**config.mk**
```make
export PLATFORM = ihp-sg13g2
export DESIGN_NAME = if_stage_pipe
export DESIGN_NICKNAME = d
export VERILOG_FILES = /design/src/rtl/if_stage_pipe.sv
export SDC_FILE = /design/constraint.sdc
export NUM_CORES = 1
export LEC_CHECK = 0
export BUFFER_PORTS_ARGS = -buffer_cell sg13g2_buf_2
export CORE_AREA = 20 20 152 155
export CTS_CLUSTER_SIZE = 7
export DETAILED_ROUTE_END_ITERATION = 12
export DIE_AREA = 0 0 172 175
export GPL_TIMING_DRIVEN = 0
export PLACE_DENSITY = 0.54
export SETUP_SLACK_MARGIN = 0.05
export SLEW_MARGIN = 20
export SYNTH_ARGS = -nofsm -noshare
export SYNTH_HDL_FRONTEND = slang
export SYNTH_SLANG_ARGS = --single-unit
export TNS_END_PERCENT = 1
```
**constraint.sdc**
```tcl
create_clock -name clock -period 5.15 [get_ports clock]
set_clock_uncertainty 0.15 [all_clocks]
set_input_delay 0.515 -clock clock [delete_from_list [all_inputs] [get_ports clock]]
set_output_delay 0.515 -clock clock [all_outputs]
set_load 0.02 [all_outputs]
```
**src/rtl/if_stage_pipe.sv**
```systemverilog
// Instruction-fetch stage with integrated IF/ID register for the pipelined MIPS-DLX core.
// Drives a synchronous-read instruction memory so imem_rdata always lines up with pc_q.
module if_stage_pipe #(
  parameter int unsigned       ADDR_W     = 10,
  parameter int unsigned       DATA_W     = 32,
  parameter logic [ADDR_W-1:0] RESET_ADDR = '0,
  parameter logic [DATA_W-1:0] NOP_WORD   = '0
) (
  input  logic              clock,
  input  logic              reset,
  input  logic              stall,
  input  logic              flush,
  input  logic              redirect,
  input  logic [ADDR_W-1:0] redirect_addr,
  output logic [ADDR_W-1:0] imem_addr,
  input  logic [DATA_W-1:0] imem_rdata,
  output logic [DATA_W-1:0] id_instr,
  output logic [ADDR_W-1:0] id_pc,
  output logic [ADDR_W-1:0] id_pc_plus_1,
  output logic              id_valid
);

  localparam logic [ADDR_W-1:0] ONE = ADDR_W'(1);

  logic [ADDR_W-1:0] pc_q, pc_d, pc_inc;
  logic              fetch_valid_q, fetch_valid_d;
  logic [DATA_W-1:0] id_instr_q, id_instr_d;
  logic [ADDR_W-1:0] id_pc_q, id_pc_d;
  logic [ADDR_W-1:0] id_pc_plus_1_q, id_pc_plus_1_d;
  logic              id_valid_q, id_valid_d;

  assign pc_inc = pc_q + ONE;

  // Redirect beats stall; PC waits at RESET_ADDR until the first fetch is issued.
  always_comb begin
    pc_d          = pc_q;
    fetch_valid_d = 1'b1;
    if (redirect) begin
      pc_d = redirect_addr;
    end else if (stall || !fetch_valid_q) begin
      pc_d = pc_q;
    end else begin
      pc_d = pc_inc;
    end
  end

  // The memory latches the next PC, so its data is valid alongside pc_q.
  assign imem_addr = reset ? RESET_ADDR : pc_d;

  always_comb begin
    id_instr_d     = id_instr_q;
    id_pc_d        = id_pc_q;
    id_pc_plus_1_d = id_pc_plus_1_q;
    id_valid_d     = id_valid_q;
    if (redirect || flush) begin
      id_instr_d = NOP_WORD;
      id_valid_d = 1'b0;
    end else if (!stall) begin
      id_instr_d     = imem_rdata;
      id_pc_d        = pc_q;
      id_pc_plus_1_d = pc_inc;
      id_valid_d     = fetch_valid_q;
    end
  end

  always_ff @(posedge clock or posedge reset) begin
    if (reset) begin
      pc_q           <= RESET_ADDR;
      fetch_valid_q  <= 1'b0;
      id_instr_q     <= NOP_WORD;
      id_pc_q        <= RESET_ADDR;
      id_pc_plus_1_q <= RESET_ADDR + ONE;
      id_valid_q     <= 1'b0;
    end else begin
      pc_q           <= pc_d;
      fetch_valid_q  <= fetch_valid_d;
      id_instr_q     <= id_instr_d;
      id_pc_q        <= id_pc_d;
      id_pc_plus_1_q <= id_pc_plus_1_d;
      id_valid_q     <= id_valid_d;
    end
  end

  assign id_instr     = id_instr_q;
  assign id_pc        = id_pc_q;
  assign id_pc_plus_1 = id_pc_plus_1_q;
  assign id_valid     = id_valid_q;

endmodule

```
**ihp-sg13g2_excerpts/config.mk**
```make
# From ihp-sg13g2/config.mk (excerpt)
# A value set with ?= is a default, which the design's own settings replace.
export DONT_USE_CELLS += \
sg13g2_lgcp_1 \
sg13g2_sighold \
sg13g2_slgcp_1 \
sg13g2_dfrbp_2
export CORE_MARGIN ?= 17.5
export PLACE_DENSITY ?= 0.65
export MIN_ROUTING_LAYER    ?= Metal2
export MAX_ROUTING_LAYER    ?= Metal5
```
**ihp-sg13g2_excerpts/tech.lef**
```lef
# From ihp-sg13g2/lef/sg13g2_tech.lef (excerpt)
LAYER Metal2
  TYPE ROUTING ;
  DIRECTION VERTICAL ;
  PITCH 0.48 ;
  WIDTH 0.20 ;
END Metal2
LAYER Metal3
  TYPE ROUTING ;
  DIRECTION HORIZONTAL ;
  PITCH 0.42 ;
  WIDTH 0.20 ;
END Metal3
LAYER Metal4
  TYPE ROUTING ;
  DIRECTION VERTICAL ;
  PITCH 0.48 ;
  WIDTH 0.20 ;
END Metal4
LAYER Metal5
  TYPE ROUTING ;
  DIRECTION HORIZONTAL ;
  PITCH 0.42 ;
  WIDTH 0.20 ;
END Metal5
# From ihp-sg13g2/lef/sg13g2_stdcell.lef (excerpt)
SITE CoreSite
  CLASS CORE ;
  SIZE 0.48 BY 3.78 ;
END CoreSite
```
**ihp-sg13g2_excerpts/setRC.tcl**
```tcl
# From ihp-sg13g2/setRC.tcl (excerpt)
# Resistance in kohm and capacitance in pF, per um of wire. Final timing uses extracted values instead.
set_layer_rc -layer Metal2 -resistance 2.53519E-03 -capacitance 1.69121E-04
set_layer_rc -layer Metal3 -resistance 1.54329E-03 -capacitance 1.82832E-04
set_layer_rc -layer Metal4 -resistance 6.31424E-04 -capacitance 1.66454E-04
set_layer_rc -layer Metal5 -resistance 6.84051E-04 -capacitance 8.57431E-05
set_wire_rc -signal -resistance 2.07259E-03 -capacitance 1.73072E-04
set_wire_rc -clock -resistance 2.48603E-03 -capacitance 1.44812E-04
```
**ihp-sg13g2_excerpts/cells.lib**
```liberty
/* An excerpt, not the whole library; the values are those that the flow read. Cells: for some kinds
   of gate, the type with the most instances after synthesis of run 1. Some cells of the worst setup
   path after synthesis of run 1 are included. Delay tables are given for some arcs of that path,
   cut to the rows and columns near its slews and loads. Further tables are examples, with their
   first few index points only. Other cells, attributes and tables are omitted. */
/* ihp-sg13g2/lib/sg13g2_stdcell_typ_1p20V_25C.lib */
library (sg13g2_stdcell_typ_1p20V_25C) {
  delay_model : table_lookup;
  capacitive_load_unit (1,pf);
  leakage_power_unit : "1pW";
  time_unit : "1ns";
  voltage_unit : "1V";
  input_threshold_pct_fall : 50;
  input_threshold_pct_rise : 50;
  nom_temperature : 25;
  nom_voltage : 1.2;
  output_threshold_pct_fall : 50;
  output_threshold_pct_rise : 50;
  slew_lower_threshold_pct_fall : 20;
  slew_lower_threshold_pct_rise : 20;
  slew_upper_threshold_pct_fall : 80;
  slew_upper_threshold_pct_rise : 80;
  operating_conditions (sg13g2_stdcell_typ_1p20V_25C) {
    process : 1;
    temperature : 25;
    voltage : 1.2;
  }
  power_lut_template (POWER_7x7ds1) {
    variable_1 : input_transition_time;
    variable_2 : total_output_net_capacitance;
  }
  lu_table_template (TIMING_DELAY_7x7ds1) {
    variable_1 : input_net_transition;
    variable_2 : total_output_net_capacitance;
  }
  power_lut_template (passive_POWER_7x1ds1) {
    variable_1 : input_transition_time;
  }
  cell (sg13g2_a22oi_1) {
    area : 10.8486;
    cell_leakage_power : 138.865;
    pin (Y) {
      direction : "output";
      function : "!((A1*A2)+(B1*B2))";
      internal_power () {
        related_pin : "B2";
        rise_power (POWER_7x7ds1) {
          index_1 ("0.0186, 0.0966");
          index_2 ("0.001, 0.0234, 0.039");
          values ( \
            "0.00281697, 0.00308297, 0.00307013", \
            "0.0025287, 0.00283682, 0.00290259" \
          );
        }
      }
    }
    pin (A1) {
      direction : "input";
      capacitance : 0.00310361;
      rise_capacitance : 0.00308057;
      fall_capacitance : 0.00312665;
    }
    pin (A2) {
      direction : "input";
      capacitance : 0.00309569;
      rise_capacitance : 0.00314706;
      fall_capacitance : 0.00304433;
    }
    pin (B1) {
      direction : "input";
      capacitance : 0.00303787;
      rise_capacitance : 0.00317505;
      fall_capacitance : 0.0029007;
    }
    pin (B2) {
      direction : "input";
      capacitance : 0.00301539;
      rise_capacitance : 0.00307879;
      fall_capacitance : 0.002952;
    }
  }
  cell (sg13g2_and2_1) {
    area : 9.072;
    pin (X) {
      direction : "output";
      function : "(A*B)";
      timing () {
        related_pin : "A";
        timing_sense : positive_unate;
        timing_type : combinational;
        cell_rise (TIMING_DELAY_7x7ds1) {
          index_1 ("1.263, 2.5074");
          index_2 ("0.001, 0.0234, 0.039");
          values ( \
            "0.24278, 0.336912, 0.380839", \
            "0.314294, 0.430414, 0.478318" \
          );
        }
      }
    }
    pin (A) {
      direction : "input";
      capacitance : 0.00254256;
      rise_capacitance : 0.00254437;
      fall_capacitance : 0.00254074;
    }
    pin (B) {
      direction : "input";
      capacitance : 0.00253612;
      rise_capacitance : 0.0025895;
      fall_capacitance : 0.00248274;
    }
  }
  cell (sg13g2_dfrbpq_1) {
    area : 48.9888;
    cell_leakage_power : 510.516;
    pin (Q) {
      direction : "output";
      function : "IQ";
    }
    pin (CLK) {
      direction : "input";
      capacitance : 0.00276968;
      rise_capacitance : 0.00296935;
      fall_capacitance : 0.00253673;
      internal_power () {
        rise_power (passive_POWER_7x1ds1) {
          index_1 ("0.0186, 0.0966, 0.174");
          values ( \
            "0.0110468, 0.0106605, 0.0106869" \
          );
        }
      }
    }
    pin (D) {
      direction : "input";
      capacitance : 0.00141962;
      rise_capacitance : 0.00140953;
      fall_capacitance : 0.00142972;
    }
    pin (RESET_B) {
      direction : "input";
      capacitance : 0.00508666;
      rise_capacitance : 0.00509659;
      fall_capacitance : 0.00507838;
    }
    ff (IQ,IQN) {
      clear : "RESET_B'";
      clocked_on : "CLK";
      next_state : "D";
    }
  }
  cell (sg13g2_inv_1) {
    area : 5.4432;
    cell_leakage_power : 63.0032;
    pin (Y) {
      direction : "output";
      function : "!(A)";
      timing () {
        related_pin : "A";
        timing_sense : negative_unate;
        timing_type : combinational;
        cell_rise (TIMING_DELAY_7x7ds1) {
          index_1 ("0.0186, 0.0966, 0.174");
          index_2 ("0.18, 0.3");
          values ( \
            "0.518173, 0.849492", \
            "0.563548, 0.894211", \
            "0.604919, 0.93662" \
          );
        }
      }
    }
    pin (A) {
      direction : "input";
      capacitance : 0.00286745;
      rise_capacitance : 0.0029192;
      fall_capacitance : 0.00281571;
    }
  }
  cell (sg13g2_nor2_1) {
    area : 7.2576;
    cell_leakage_power : 82.9235;
    pin (Y) {
      direction : "output";
      function : "!(A+B)";
    }
    pin (A) {
      direction : "input";
      capacitance : 0.00304068;
      rise_capacitance : 0.00301218;
      fall_capacitance : 0.00306918;
    }
    pin (B) {
      direction : "input";
      capacitance : 0.00291906;
      rise_capacitance : 0.00299277;
      fall_capacitance : 0.00284534;
    }
  }
}
```
# The excerpt's cells in the synthesized netlist of run 1

Instances and area:

| cell             | count | area of all instances (µm²) |
|---|---|---|
| dfrbpq_1         | 64    | 3135.3 |
| inv_1            | 40    | 217.7 |
| a22oi_1          | 33    | 358.0 |
| nor2_1           | 16    | 116.1 |
| and2_1           | 3     | 27.2 |
| other types (27) | 116   | 1291.9 |
| all cells        | 272   | 5146.2 |

# Cell delays on the worst setup path before layout of run 1

No wires, ideal clock.

Path type: input -> output
Arrival at the input port: 0.5150 ns

Arcs:

| cell   | pins   | edge in and out | slew at the input (ns) | fanout | output load (pF) | arc delay (ns) |
|---|---|---|---|---|---|---|
| inv_1  | A to Y | fall to rise    | 0.0000                 | 67     | 0.3338           | 0.9322 |
| and2_1 | A to X | rise to rise    | 1.3475                 | 1      | 0.0200           | 0.3288 |

Arrival: 1.7760 ns
Data required time: 4.4850 ns
Setup slack: 2.7090 ns

==> results.md, run 1 <==
- Worst reg2reg setup slack: 3.72 ns
- Antenna-violating nets left: 0
- Most frequent cells in the layout: buf_2, dfrbpq_1, inv_1
- Root Buffer Master: buf_4
- Core Footprint: 17400 um2
- GRT overflow: 0
- Via Count: 2378
- Clock tree sinks: 64
- Share of cells above drive strength 1: 31.68%
- Max VDD drop: 1.373 mV
- I/O pin cnt: 110
- WS Path Type: reg -> out
- Measured slew at the worst slew-check pin: 0.5493 ns
- Drt drc: 0
- Inst Count DP: 406
- Setup Viol. Count Final: 0
- RSZ-0062 raised after global routing: false
- TritonRoute pass-1 iters: 4
- Die Ht: 175 um
- CTS buffer count: 17
- Max_slew headroom: 78.09%
- Number of nets in the layout: 472
- Lkg Pwr: 707.7 nW
- Synthesized Nets: 319
- Overall die area: 30100 um2
- CP required: 4.49 ns
- Most common cell after layout, fill and taps aside: buf_2
- CP Max Fanout: 8
- GPL Wtd Cong: 0.5184
- FILL cells: 1102
- Sequential-to-total area share from yosys stat: 60.92%
- Row count: 35
- Status: complete, but fails checks
- Primary FF master, synth: dfrbpq_1
- Setup TNS Final: 0 ns
- TAP cells: 0
- Clock Latency Late Sink: 0.33 ns
- Ratio of final minimum period to clock period: 44.70%
- Post-DR vias/cell: 5.622
- Final Hold Vio Count: 0
- Number of synthesis warnings: 1
- CP startpoint kind: flop
- Violated checks: fanout limit
- Final core occ: 38.55%
- Placed cell area: 6316 um2
- Total wire length: 12.27 mm
- Syn_area_per_cell: 18.92 um2
- Clock slew at reported path FFs: 0.03 ns
- Die width: 172 um
- CP endpoint kind: output port
- Initial Util: 29.58%
- Max-fanout violation count: 1
- First-pass GRT wire length: 18.16 mm
- IO Port Bufs: 108
- PD cells: 190.1 nW/um2
- Postcts setup bufs: 0
- Area Growth Syn to Fin: 30.31%
- Syn Std Cell Area: 5147 um2
- CTS-repair resized insts: 0
- Cells after Synth: 272
- FMAX: 434.4 MHz
- Pin count of the biggest net entering global routing: 17
- Vias in the first global route: 2608
- Max-Cap Viols: 0
- Synth unique cells: 32
- Yosys reg bits: 64
- Hpwl dp: 9.941 mm
- CTS tree: done
- Hold WC Path Type: reg -> reg
- Design Area, Final: 6708 um2
- H-tree levels: 4
- Tmin final: 2.302 ns
- Clk buf depth: 2
- Crit path DAT: 1.64 ns
- Antenna cells: 0
- Slew Viols, Final: 0
- Drt initial violations: 89
- Layout Cells excl Fill: 423
- Hold buffer count at CTS: 0
- WL/cell: 29.01 um
- All-Layer GR Usage: 5.662%
- Initial antenna violation count: 0
[critical path, cell delays in order (launching register included)]
cell	delay (ns)
dfrbpq_1	0.19
buf_8	0.07
buf_1	0.16
nand4_1	0.33
nor2_2	0.17
mux2_1	0.20
a21oi_1	0.08
buf_2	0.11
[cells in the mapped netlist (2+ instances only)]
master / count / area, um2
nor3_1: 7 / 63.50
a22oi_1: 33 / 358.0
nand3b_1: 4 / 50.80
buf_8: 3 / 70.76
buf_4: 2 / 29.03
o21ai_1: 8 / 72.58
xnor2_1: 8 / 116.1
nand2_1: 12 / 87.09
nor2_1: 16 / 116.1
nor2b_1: 3 / 27.22
inv_1: 40 / 217.7
nand2b_1: 5 / 45.36
a21o_1: 2 / 25.40
and2_1: 3 / 27.22
buf_1: 10 / 72.58
xor2_1: 3 / 43.55
a21oi_1: 19 / 172.4
nand4_1: 5 / 54.43
or3_1: 3 / 38.10
mux2_1: 10 / 181.4
nor4_1: 2 / 21.77
dfrbpq_1: 64 / 3135
[metrics by stage]
step | power [W] | hold slack (ns) | setup slack [ns]
floorplan | 0.0008386 | 0.1782 | 2.709
detailed placement | 0.0009154 | 0.1419 | 2.985
finish | 0.001275 | 0.1499 | 2.848
global placement | 0.0009113 | 0.1382 | 2.134
global route | 0.001325 | 0.1558 | 2.718
CTS | 0.001288 | 0.1517 | 2.838
[final timing paths]
kind / start / end / cells past startpoint
min in group asynchronous: reset / id_instr[28] / 4
max in group asynchronous: reset / id_pc_plus_1[0] / 5
hold reg to reg: id_instr[24] / id_instr[24] / 2
hold / removal: id_instr[24] / id_instr[24] / 2
setup reg to reg: pc_q[1] / pc_q[8] / 6
setup / recovery: pc_q[1] / imem_addr[8] / 7
[sequential cells by signal (all words and copies together) (netlist names)]
signal / count
fetch_valid_q: 1
id_pc: 10
id_instr: 32
id_pc_plus_1: 10
id_valid: 1
pc_q: 10
[report_power, final]
group          internal (W)  total, W  switching (W)
sequential         0.000728  0.000747      0.0000189
combinational     0.0000695  0.000158      0.0000885
clock              0.000233  0.000370       0.000136
[logic make-up (layout without fill, tap and decap cells)]
logic type      count (synthesis)  after routing  share of synthesized area (%)
compound gates                 63             63                          12.49
flops                          64             64                          60.92
buf+inv                        56            207                          7.757
xor+xnor                       11             11                          3.103
simple gates                   66             66                          11.67
other cells                     1              1                         0.1410
mux                            11             11                          3.914
[per-layer routing]
layer / track usage, % / wire length [um] / vias up
Metal5: 0 / 0 / -
Metal3: 9.986 / 6160 / 6
Metal1: - / - / 1278
Metal2: 12.90 / 6092 / 1094
Metal4: 0 / 20 / 0
[final cells by class]
type / count / area, um2 / share of cell area [%]
Multi-Input combinational cell: 151 / 1606 / 23.94
Clock buffer: 17 / 391.9 / 5.843
Tie cell: 1 / 7.258 / 0.1082
Inverter: 40 / 217.7 / 3.246
Timing Repair Buffer: 134 / 1168 / 17.42
Sequential cell: 64 / 3135 / 46.74
Buffer: 16 / 181.4 / 2.705
Power figures use the tool's default switching activity.
==> inputs of run 2 (changes only) <==
==> constraint.sdc (replaced) <==
create_clock -name clock -period 2.3 [get_ports clock]
set_clock_uncertainty 0.15 [all_clocks]
set_input_delay 0.23 -clock clock [delete_from_list [all_inputs] [get_ports clock]]
set_output_delay 0.23 -clock clock [all_outputs]
set_load 0.02 [all_outputs]
==> results.md, run 2 (synthesis gave the netlist of run 1 again) <==
- Antenna cells: 0
- Root Buffer Master: buf_4
- Die width: 172 um
- Clock tree sinks: 64
- CP startpoint kind: flop
- Max FFs per register: 32
- Initial Util: 29.58%
- Drt initial violations: 143
- GPL Wtd Cong: 0.5184
- Lkg Pwr: 681.0 nW
- CP endpoint kind: output port
- Max_slew headroom: 78.67%
- Clock Latency Late Sink: 0.33 ns
- TritonRoute pass-1 iters: 4
- First-pass GRT wire length: 19.47 mm
- All-Layer GR Usage: 6.022%
- Max-Cap Viols: 0
- Overall die area: 30100 um2
- Slew Viols, Final: 0
- Most frequent cells in the layout: buf_2, dfrbpq_1, dlygate4sd3_1
- FILL cells: 1032
- Hold WC Path Type: in -> reg
- Drt drc: 0
- Crit path DAT: 1.64 ns
- RSZ-0062 raised after global routing: false
- Largest stage delay on the critical path: 0.33 ns
- WL/cell: 27.94 um
- Core Footprint: 17400 um2
- Antenna-violating nets left: 0
- I/O pin cnt: 110
- CTS tree: done
- Final Hold Vio Count: 0
- Measured slew at the worst slew-check pin: 0.5349 ns
- Ratio of final minimum period to clock period: 87.95%
- Hpwl dp: 9.941 mm
- H-tree levels: 4
- Metal4 WL: 65 um
- Crit-path slowest cell: nand4_1
- CP required: 1.92 ns
- FF+latch area: 3135 um2
- WL Metal3: 6.260 mm
- TAP cells: 0
- Metal2 Routed Length: 6.721 mm
- Post-DR vias/cell: 5.467
- Top delay family on crit path: simple AND/OR/NAND/NOR gates
- IO Port Bufs: 108
- Total wire length: 13.05 mm
- Initial antenna violation count: 0
- Area Growth Syn to Fin: 44.27%
- Tmin final: 2.023 ns
- Max-fanout violation count: 1
- Status: complete, but fails checks
- Most common cell after layout, fill and taps aside: buf_2
- Clock slew at reported path FFs: 0.03 ns
- Top sig layer: Metal4
- CTS buffer count: 17
- Hold WS: 0.08868 ns
- Multi-input gate area: 1606 um2
- Share of cells above drive strength 1: 28.69%
- Die Ht: 175 um
- Pin count of the biggest net entering global routing: 17
- Number of nets in the layout: 516
- PD cells: 390.1 nW/um2
- Setup Viol. Count Final: 0
- Buf/Inv on CP: 3
- Crit-path cells: buf_8 > buf_1 > nand4_1 > nor2_2 > mux2_1 > a21oi_1 > buf_2
- GRT overflow: 0
- FMAX: 494.3 MHz
- Vias in the first global route: 2759
- Max VDD drop: 3.072 mV
- Violated checks: fanout limit
- Clk buf depth: 2
- Overall power: 0.002897 W
- Row count: 35
- Via Count: 2553
- WS Path Type: reg -> out
- Postcts setup bufs: 0
- CP Max Fanout: 8
## run 2: cell types whose count changed in the layout (fill, tap and decap cells not counted), sizes merged
| cell | delta |
|---|---|
| dlygate4sd3 | +44 |
## run 2: area by class of cell
type / instances / area share (%)
sequential: 64 / 42.22
timing repair buffer: 178 / 25.41
multi-input combinational: 151 / 21.62
clock buffer: 17 / 5.277
inverter: 40 / 2.932
buffer: 16 / 2.443
tie: 1 / 0.09773
## run 2: metrics by stage
| stage | worst slack (ns) | utilization, % | setup TNS, ns | instances | instance area (um2) |
|---|---|---|---|---|---|
| 2_1_floorplan | 0.4290 | - | 0 | 272 | 5147 |
| 3_3_place_gp | -0.1464 | 35.21 | -1.024 | 380 | 6127 |
| 6_report | 0.2771 | 42.68 | 0 | 467 | 7426 |
| 4_1_cts | 0.2731 | 42.68 | 0 | 467 | 7426 |
| 5_1_grt | 0.1331 | 42.68 | 0 | 467 | 7426 |
| 3_5_place_dp | 0.6268 | 36.30 | 0 | 406 | 6316 |
## run 2: what timing repair did
item                                    in CTS  in global routing
hold buffers                                44                  0
endpoints found under the setup margin       0                  0
endpoints found under the hold margin       43                  0
gates resized for setup                      0                  0
## run 2: power by group
part / switching [W] / internal (W)
registers: 0.0000428 / 0.00163
logic: 0.000206 / 0.000195
clock network: 0.000300 / 0.000523
total: 0.000548 / 0.00235
## run 2: routing by layer
layer	track usage [%]	vias to the layer above
Metal5	0	-
Metal1	-	1365
Metal2	14.23	1168
Metal3	10.22	20
Metal4	0	0
## run 2: worst paths after layout
| path | depth (start not counted) | endpoint | slack (ns) | startpoint |
|---|---|---|---|---|
| max | 7 | imem_addr[8] | 0.28 | pc_q[1] |
| min | 5 | pc_q[9] | 0.09 | redirect |
| max reg2reg | 6 | pc_q[8] | 0.87 | pc_q[1] |
| min reg2reg | 2 | id_pc[0] | 0.15 | id_pc[0] |
| max in group asynchronous | 5 | id_pc_plus_1[0] | 1.37 | reset |
| min in group asynchronous | 4 | id_instr[28] | 0.33 | reset |
## run 2: worst reg2reg max path, stage by stage (launching register included)
cell	delay, ns
dfrbpq_1	0.19
buf_8	0.07
buf_1	0.16
nand4_1	0.33
nor2_2	0.17
mux2_1	0.20
nand2_1	0.04
